### src/rtl/handshake_sync_rx.sv
// -----------------------------------------------------------------------------
// handshake_sync_rx
//
// Receive side of a 4-phase req/ack clock-domain crossing. The foreign request
// (req_in) is brought into the clk domain through a SYNC_STAGES-deep flop
// chain. Once the synchronized request (req_s) is seen, the word on data_in is
// captured. data_in itself is never synchronized: the sender holds it stable
// while req_in is high, and it is only sampled in the cycle qualified by req_s.
// The captured word is offered downstream with a valid/ready handshake. Once
// it is accepted, ack_out is raised to the sender and held until req_s drops.
//
// Ports
//   clk      in   receive-domain clock
//   rst_n    in   asynchronous active-low reset
//   ena      in   allows a new transfer to start (gates IDLE -> OFFER only)
//   req_in   in   4-phase request from the foreign domain (asynchronous)
//   data_in  in   [N-1:0] foreign data, stable while req_in is high
//   rdy_in   in   downstream ready
//   data_out out  [N-1:0] captured word
//   vld_out  out  data_out is valid and offered downstream
//   ack_out  out  4-phase acknowledge to the sender (registered)
//   busy     out  high whenever the FSM is not in IDLE
//   err      out  sticky flag: sender withdrew req before the word was taken
//   xfer_cnt out  [7:0] completed-transfer count, wraps modulo 256
// -----------------------------------------------------------------------------
module handshake_sync_rx #(
    parameter int N           = 8,
    parameter int SYNC_STAGES = 2
) (
    input  logic         clk,
    input  logic         rst_n,
    input  logic         ena,
    input  logic         req_in,
    input  logic [N-1:0] data_in,
    input  logic         rdy_in,
    output logic [N-1:0] data_out,
    output logic         vld_out,
    output logic         ack_out,
    output logic         busy,
    output logic         err,
    output logic [7:0]   xfer_cnt
);

    typedef enum logic [1:0] {
        IDLE  = 2'd0,
        OFFER = 2'd1,
        ACK   = 2'd2
    } state_t;

    state_t               state;
    state_t               state_nxt;
    logic [SYNC_STAGES-1:0] sync_q;
    logic                 req_s;
    logic [N-1:0]         data_nxt;
    logic                 vld_nxt;
    logic                 ack_nxt;
    logic                 err_nxt;
    logic [7:0]           cnt_nxt;

    // Synchronizer: bit 0 is the metastability-catching flop; the last bit is
    // the only form of req_in that the rest of the logic is allowed to see.
    always_ff @(posedge clk or negedge rst_n) begin
        if (!rst_n) begin
            sync_q <= '0;
        end else begin
            sync_q <= {sync_q[SYNC_STAGES-2:0], req_in};
        end
    end

    assign req_s = sync_q[SYNC_STAGES-1];

    // State and registered outputs. ack_out comes straight from a flop so the
    // sender never sees a combinational glitch on it.
    always_ff @(posedge clk or negedge rst_n) begin
        if (!rst_n) begin
            state    <= IDLE;
            data_out <= '0;
            vld_out  <= 1'b0;
            ack_out  <= 1'b0;
            err      <= 1'b0;
            xfer_cnt <= 8'd0;
        end else begin
            state    <= state_nxt;
            data_out <= data_nxt;
            vld_out  <= vld_nxt;
            ack_out  <= ack_nxt;
            err      <= err_nxt;
            xfer_cnt <= cnt_nxt;
        end
    end

    always_comb begin
        state_nxt = state;
        data_nxt  = data_out;
        vld_nxt   = vld_out;
        ack_nxt   = ack_out;
        err_nxt   = err;
        cnt_nxt   = xfer_cnt;
        case (state)
            IDLE: begin
                // data_in is only trusted once req_s confirms the sender's
                // request has settled in this domain.
                if (ena && req_s) begin
                    data_nxt  = data_in;
                    vld_nxt   = 1'b1;
                    state_nxt = OFFER;
                end
            end
            OFFER: begin
                // A withdrawn request wins over a simultaneous accept: the
                // sender has already given up, so acknowledging would be wrong.
                if (!req_s) begin
                    err_nxt   = 1'b1;
                    vld_nxt   = 1'b0;
                    state_nxt = IDLE;
                end else if (rdy_in) begin
                    vld_nxt   = 1'b0;
                    ack_nxt   = 1'b1;
                    cnt_nxt   = xfer_cnt + 8'd1;
                    state_nxt = ACK;
                end
            end
            ACK: begin
                if (!req_s) begin
                    ack_nxt   = 1'b0;
                    state_nxt = IDLE;
                end
            end
            default: begin
                vld_nxt   = 1'b0;
                ack_nxt   = 1'b0;
                state_nxt = IDLE;
            end
        endcase
    end

    assign busy = (state != IDLE);

endmodule

### config.mk
export PLATFORM = asap7
export DESIGN_NAME = handshake_sync_rx
export DESIGN_NICKNAME = d
export VERILOG_FILES = /design/src/rtl/handshake_sync_rx.sv
export SDC_FILE = /design/constraint.sdc
export NUM_CORES = 1
export LEC_CHECK = 0
export BUFFER_PORTS_ARGS = -buffer_cell BUFx4_ASAP7_75t_R
export CAP_MARGIN = 10
export CELL_PAD_IN_SITES_DETAIL_PLACEMENT = 1
export CELL_PAD_IN_SITES_GLOBAL_PLACEMENT = 2
export CORE_MARGIN = 1
export CORE_UTILIZATION = 35
export CORNER = TC
export CTS_BUF_LIST = BUFx4_ASAP7_75t_R
export DETAILED_ROUTE_END_ITERATION = 8
export GPL_ROUTABILITY_DRIVEN = 0
export HOLD_SLACK_MARGIN = 15.0
export PLACE_DENSITY_LB_ADDON = 0.1
export SLEW_MARGIN = 20
export SYNTH_ARGS = -nofsm -noshare
export SYNTH_HDL_FRONTEND = slang
export SYNTH_SLANG_ARGS = --single-unit
### constraint.sdc
# times in ps, capacitances in fF
create_clock -name clk -period 270 [get_ports clk]
set_input_delay 54 -clock clk [delete_from_list [all_inputs] [get_ports clk]]
set_output_delay 54 -clock clk [all_outputs]
set_load 5 [all_outputs]
==> flow_metrics.py, run 1 <==
metrics = {
    "run_status": {
        "status": "completed",
    },
    "worst_setup_path": {
        "crit_buf_inv": 0,
        "cpMaxStageDelayCell": "DFFASRHQNx1",
        "cpMostUsedCell": "OR5x1",
        "cp-start-kind": "register",
        "regToRegStartpoint": "xfer_cnt[0]",
        "crit_required_ps": 306,
        "cp_max_fo": 6,
        "cp_top_family": "simple AND/OR/NAND/NOR gates",
        "crit_path_cell_trace": "OR2x2 -> OR5x1 -> OR5x1 -> XNOR2x1",
        "rrSetupSlack_ps": 16,
        "r2r-end": "xfer_cnt[7]",
        "endpoint_kind": "register",
        "worstPathArrival_ps": 290,
        "reg2reg_depth": 4,
        "criticalPathCategory": "register to register",
        "max_stage_delay_ps": 69,
    },
    "routing": {
        "drt-wirelength-per-cell_microns": 1.304,
        "antenna_left": 0,
        "postRouteWirelength_microns": 270,
        "post-route-drc-count": 0,
        "drt_iter0_drc": 22,
        "viasPerCell": 4.990,
        "vias": 1033,
        "first_pass_iters": 2,
    },
    "floorplan": {
        "core.rowCount": 24,
        "dieArea_sq_um": 73.33,
        "die_w_microns": 8.563,
        "core_area_sq_um": 42.34,
        "ioPinCount": 33,
        "initial_core_util_pct": 35.61,
        "die_y_microns": 8.563,
    },
    "final_layout": {
        "nets": 173,
        "drive_gt1_share_pct": 33.33,
        "syn2layout_area_growth_pct": 40.81,
        "fill_cells": 312,
        "final_area_sq_um": 21.23,
        "antennaDiodeCount": 0,
    },
    "synthesis": {
        "synth-seq-area-share_pct": 57.83,
        "yosys-top-cells-count": "INVx1 (24), DFFASRHQNx1 (23), AO21x1 (10)",
        "avgSynthCellArea_sq_um": 0.1523,
        "yosysMostFrequentCell": "INVx1",
        "synth_ff_type": "DFFASRHQNx1",
        "async_reset_ff_share_pct": 100.0,
        "synthDominantCellAreaShare_pct": 57.83,
        "yosysUniqueCellTypes": 21,
        "synth_top_cell_by_area": "DFFASRHQNx1",
        "synth-seq-cells": 23,
        "yosysWarnings": 1,
        "mappedNetlistArea_sq_um": 15.08,
        "netlist_instances": 99,
        "synth_area_leaders": "DFFASRHQNx1 (58%), INVx1 (7.0%), AO21x1 (5.8%), XNOR2x2 (5.3%), NOR2x1 (4.6%)",
    },
    "sta": {
        "setup_viol": 0,
        "slew_headroom_pct": 81.68,
        "worst_pin_slew_ps": 58.63,
        "rsz0062_at_grt": "no",
        "fin_crit_ps": 254.1,
        "max_freq_ghz": 3.936,
        "final_hold_viol_count": 0,
        "report.final.slew_viol_count": 0,
        "skew_ps": 2.441,
        "finalSetupTns_ps": 0,
        "period_share_pct": 94.10,
    },
    "clocking": {
        "tritoncts": "done",
        "cts_root_buf": "BUFx4",
        "htree_num_levels": 1,
        "cts.sinks": 23,
        "numCtsBuffers": 3,
        "postCtsResizedCells": 0,
        "clk_pin_slew_ps": 24,
        "clk_latency_ps": 53,
        "clock_path_buffers": 2,
    },
    "placed_design": {
        "dpl_cell_area_sq_um": 20.72,
        "io_buffers": 32,
        "dp_hpwl_microns": 216.4,
    },
    "global_route": {
        "grt_start_max_net_pins": 24,
        "grt_pass1_vias": 1082,
        "grt_pass1_wl_microns": 484,
        "overflow": 0,
        "track_usage_pct": 5.066,
    },
    "power_and_ir_drop": {
        "p_total_mw": 0.3489,
        "max-vdd-ir-drop_uv": 2365,
        "power.density_mw_per_mm2": 16440,
        "p_leak_nw": 13.67,
    },
    "hold_path": {
        "hold_class": "input pin to async pin",
    },
    "run": {
        "cap_violations": 0,
    },
}
-- stage by stage --
step	utilization, %	cells	worst slack, ps	hold WS (ps)
final	50.14	207	15.93	19.78
after floorplan	-	121	21.78	32.84
after global routing	50.14	207	12.14	20.62
after detailed placement	48.93	201	15.13	49.51
after global placement	48.93	201	20.32	47.56
after CTS	50.14	207	15.55	20.76
-- cell usage in the layout, fill, tap and decap left out, types with 2 or more instances in the layout --
master	n
AND2x2	3
AND3x1	2
AND4x1	2
AO21x1	10
AO32x1	2
BUFx2	2
BUFx3	3
BUFx4	35
DFFASRHQNx1	23
INVx1	24
NAND2x1	3
NOR2x1	8
OAI21x1	2
OR2x2	3
OR5x1	2
TIEHIx1	23
XNOR2x1	2
XNOR2x2	5
-- routing by layer --
metal | wire length [microns] | part of all wire, % | track usage, % | vias to the layer above
M6 | 0 | 0 | 0 | 0
M1 | - | - | - | 399
M3 | 123 | 46 | 8.861 | 50
M2 | 112 | 41 | 11.43 | 561
M5 | 15 | 5.6 | 2.586 | 0
M7 | 0 | 0 | 0 | -
M4 | 19 | 7.0 | 2.139 | 23
-- how the worst max path moves through the flow --
stage,start,to,cells past startpoint,slack (ps)
2_1_floorplan,xfer_cnt[0],xfer_cnt[7],4,22
3_3_place_gp,xfer_cnt[0],xfer_cnt[7],4,20
3_5_place_dp,xfer_cnt[0],xfer_cnt[7],4,15
4_1_cts,xfer_cnt[0],xfer_cnt[7],4,16
5_1_grt,xfer_cnt[0],xfer_cnt[7],4,12
6_report,xfer_cnt[0],xfer_cnt[7],4,16
-- where the power goes --
group          internal, mW  total, mW  switching, mW
clock                0.0212     0.0511         0.0299
sequential            0.120      0.140         0.0194
combinational        0.0754      0.158         0.0827
total                 0.217      0.349          0.132
-- final cells by class --
type,instances,area (sq um),share of cell area (%)
tie,23,1.006,4.739
sequential,23,8.719,41.07
timing repair buffer,37,3.674,17.31
tap,48,1.400,6.593
inverter,24,1.050,4.945
clock buffer,3,0.3062,1.442
clock inverter,1,0.05832,0.2747
multi-input combinational,48,5.016,23.63
-- registers in the layout, summed over array words and instances, names as in the netlist --
| name | flops |
|---|---|
| state | 2 |
| xfer_cnt | 8 |
| data_out | 8 |
| ack_out | 1 |
| sync_q | 2 |
| vld_out | 1 |
| err | 1 |
-- cell families after synthesis --
logic type	synth area share (%)
buffers and inverters	8.607
AND/OR/NAND/NOR	15.18
flip-flops	57.83
AO/OA/AOI/OAI	10.44
XOR/XNOR	7.640
other	0.2901
-- what timing repair did --
item | 4_1_cts | 5_1_grt
setup buffers | 0 | 0
endpoints found under the setup margin | 0 | 0
hold buffers | 2 | 0
hold endpoints to repair | 24 | 0
No activity file was read; power rests on OpenSTA's default activity.
==> run 2, diff against run 1 <==
--- a/config.mk
+++ b/config.mk
@@ -9,8 +9,9 @@
 export CAP_MARGIN = 10
 export CELL_PAD_IN_SITES_DETAIL_PLACEMENT = 1
 export CELL_PAD_IN_SITES_GLOBAL_PLACEMENT = 2
+export CORE_ASPECT_RATIO = 1.2
 export CORE_MARGIN = 1
-export CORE_UTILIZATION = 35
+export CORE_UTILIZATION = 38
 export CORNER = TC
 export CTS_BUF_LIST = BUFx4_ASAP7_75t_R
 export DETAILED_ROUTE_END_ITERATION = 8
==> constraint.sdc (replaced) <==
# times in ps, capacitances in fF
create_clock -name clk -period 310 [get_ports clk]
set_input_delay 62 -clock clk [delete_from_list [all_inputs] [get_ports clk]]
set_output_delay 62 -clock clk [all_outputs]
set_load 5 [all_outputs]
==> run 2 against run 1 <==
Effect of this change: combinational power fell by 13%; critical path depth did not move; cell area rose by 0.48%; worst setup slack improved by 39 ps; cell count rose by 0.97%; sequential power fell by 13%.
==> flow_metrics.py, run 2 (synthesized netlist as in run 1, its figures left out) <==
metrics = {
    "run_status": {
        "status": "completed",
    },
    "sta": {
        "report.final.slew_viol_count": 0,
        "worst_pin_slew_ps": 59.86,
        "slew_headroom_pct": 81.29,
        "setup_slack_ps": 54.67,
        "finalSetupTns_ps": 0,
        "hold_ws_ps": 27.20,
        "period_share_pct": 82.37,
        "max_freq_ghz": 3.916,
        "final_hold_viol_count": 0,
        "fin_crit_ps": 255.3,
        "skew_ps": 2.567,
        "rsz0062_at_grt": "no",
        "setup_viol": 0,
    },
    "final_layout": {
        "instances_no_fill": 209,
        "syn2layout_area_growth_pct": 41.49,
        "nets": 173,
        "final_common_cell": "BUFx4",
        "antennaDiodeCount": 0,
        "final_cell_mix": "BUFx4 (36), INVx1 (24), DFFASRHQNx1 (23), TIEHIx1 (23), AO21x1 (10)",
        "drive_gt1_share_pct": 33.33,
        "top_regs": "data_out x8, xfer_cnt x8",
        "fill_cells": 291,
    },
    "floorplan": {
        "core_area_sq_um": 38.27,
        "die_y_microns": 8.899,
        "die_w_microns": 7.749,
        "dieArea_sq_um": 68.96,
        "initial_core_util_pct": 39.39,
        "ioPinCount": 33,
        "core.rowCount": 25,
    },
    "global_route": {
        "grt_start_max_net_pins": 24,
        "grt_pass1_wl_microns": 471,
        "grt_pass1_vias": 1048,
        "track_usage_pct": 5.278,
        "overflow": 0,
    },
    "worst_setup_path": {
        "crit_required_ps": 345,
        "cp-start-kind": "register",
        "criticalPathCategory": "register to register",
        "endpoint_kind": "register",
        "worstPathArrival_ps": 290,
        "startpoint": "xfer_cnt[0]",
        "r2r-end": "xfer_cnt[7]",
        "rrSetupSlack_ps": 55,
        "setup.worst_path.end": "xfer_cnt[7]",
        "reg2reg_depth": 4,
        "cp_max_fo": 6,
        "regToRegStartpoint": "xfer_cnt[0]",
    },
    "placed_design": {
        "io_buffers": 32,
        "pre_cts_ws_ps": 54.11,
        "dp_hpwl_microns": 227.2,
        "dp.cells": 203,
    },
    "routing": {
        "viasPerCell": 4.890,
        "vias": 1022,
        "first_pass_iters": 2,
        "postRouteWirelength_microns": 276,
        "post-route-drc-count": 0,
        "drt_iter0_drc": 39,
        "drt-wirelength-per-cell_microns": 1.321,
        "antenna_left": 0,
    },
    "clocking": {
        "cts.sinks": 23,
        "numCtsBuffers": 3,
        "clk_latency_ps": 52,
        "htree_num_levels": 1,
        "clock_path_buffers": 2,
        "tritoncts": "done",
        "clk_pin_slew_ps": 24,
        "cts_root_buf": "BUFx4",
        "postCtsResizedCells": 0,
    },
    "hold_path": {
        "hold_class": "input pin to async pin",
    },
    "power_and_ir_drop": {
        "power.density_mw_per_mm2": 14430,
        "max-vdd-ir-drop_uv": 6247,
        "p_leak_nw": 13.74,
    },
    "run": {
        "cap_violations": 0,
    },
}
[run 2: cell types whose count changed in the layout (fill, tap and decap cells not counted), sizes merged]
cell and delta:
INV -1, BUF +1
[run 2: cell type report]
class,count,area (sq um),share of cell area (%)
sequential,23,8.719,40.87
multi-input combinational,48,5.016,23.51
timing repair buffer,37,3.674,17.22
tap,50,1.458,6.835
inverter,24,1.050,4.921
tie,23,1.006,4.716
clock buffer,4,0.4082,1.914
[run 2: how the worst min path moves through the flow]
stage / cells past startpoint / start / end / slack [ps]
after floorplan: 0 / rst_n / ack_out / 41
after global placement: 1 / sync_q[0] / sync_q[1] / 47
after detailed placement: 1 / sync_q[0] / sync_q[1] / 48
after CTS: 2 / rst_n / ack_out / 29
after global routing: 2 / rst_n / ack_out / 28
final: 2 / rst_n / err / 27
[run 2: stage by stage]
| stage | cell area (sq um) | power, mW | utilization (%) |
|---|---|---|---|
| 3_3_place_gp | 20.78 | 0.2606 | 54.29 |
| 5_1_grt | 21.33 | 0.3196 | 55.73 |
| 3_5_place_dp | 20.78 | 0.2633 | 54.29 |
| 4_1_cts | 21.33 | 0.3113 | 55.73 |
| 2_1_floorplan | 16.04 | 0.2135 | - |
| 6_report | 21.33 | 0.3079 | 55.73 |
[run 2: what timing repair did]
| item | 4_1_cts | 5_1_grt |
|---|---|---|
| endpoints found under the hold margin | 14 | 0 |
| hold buffers | 2 | 0 |
| setup buffers | 0 | 0 |
[run 2: report_power, final]
group / internal [mW] / switching, mW
logic: 0.0657 / 0.0723
registers: 0.105 / 0.0171
clock network: 0.0233 / 0.0248
total: 0.194 / 0.114
[run 2: critical path, stage by stage, from the launching register on]
cell         delay, ps
DFFASRHQNx1         71
OR2x2               29
OR5x1               65
OR5x1               58
XNOR2x1             14
[run 2: routing by layer]
layer | wire (microns) | up-vias | GRT usage [%]
M1 | - | 398 | -
M2 | 99 | 554 | 10.99
M3 | 141 | 49 | 10.51
M4 | 20 | 21 | 1.950
M5 | 14 | 0 | 2.333
M6 | 0 | 0 | 0
M7 | 0 | - | 0
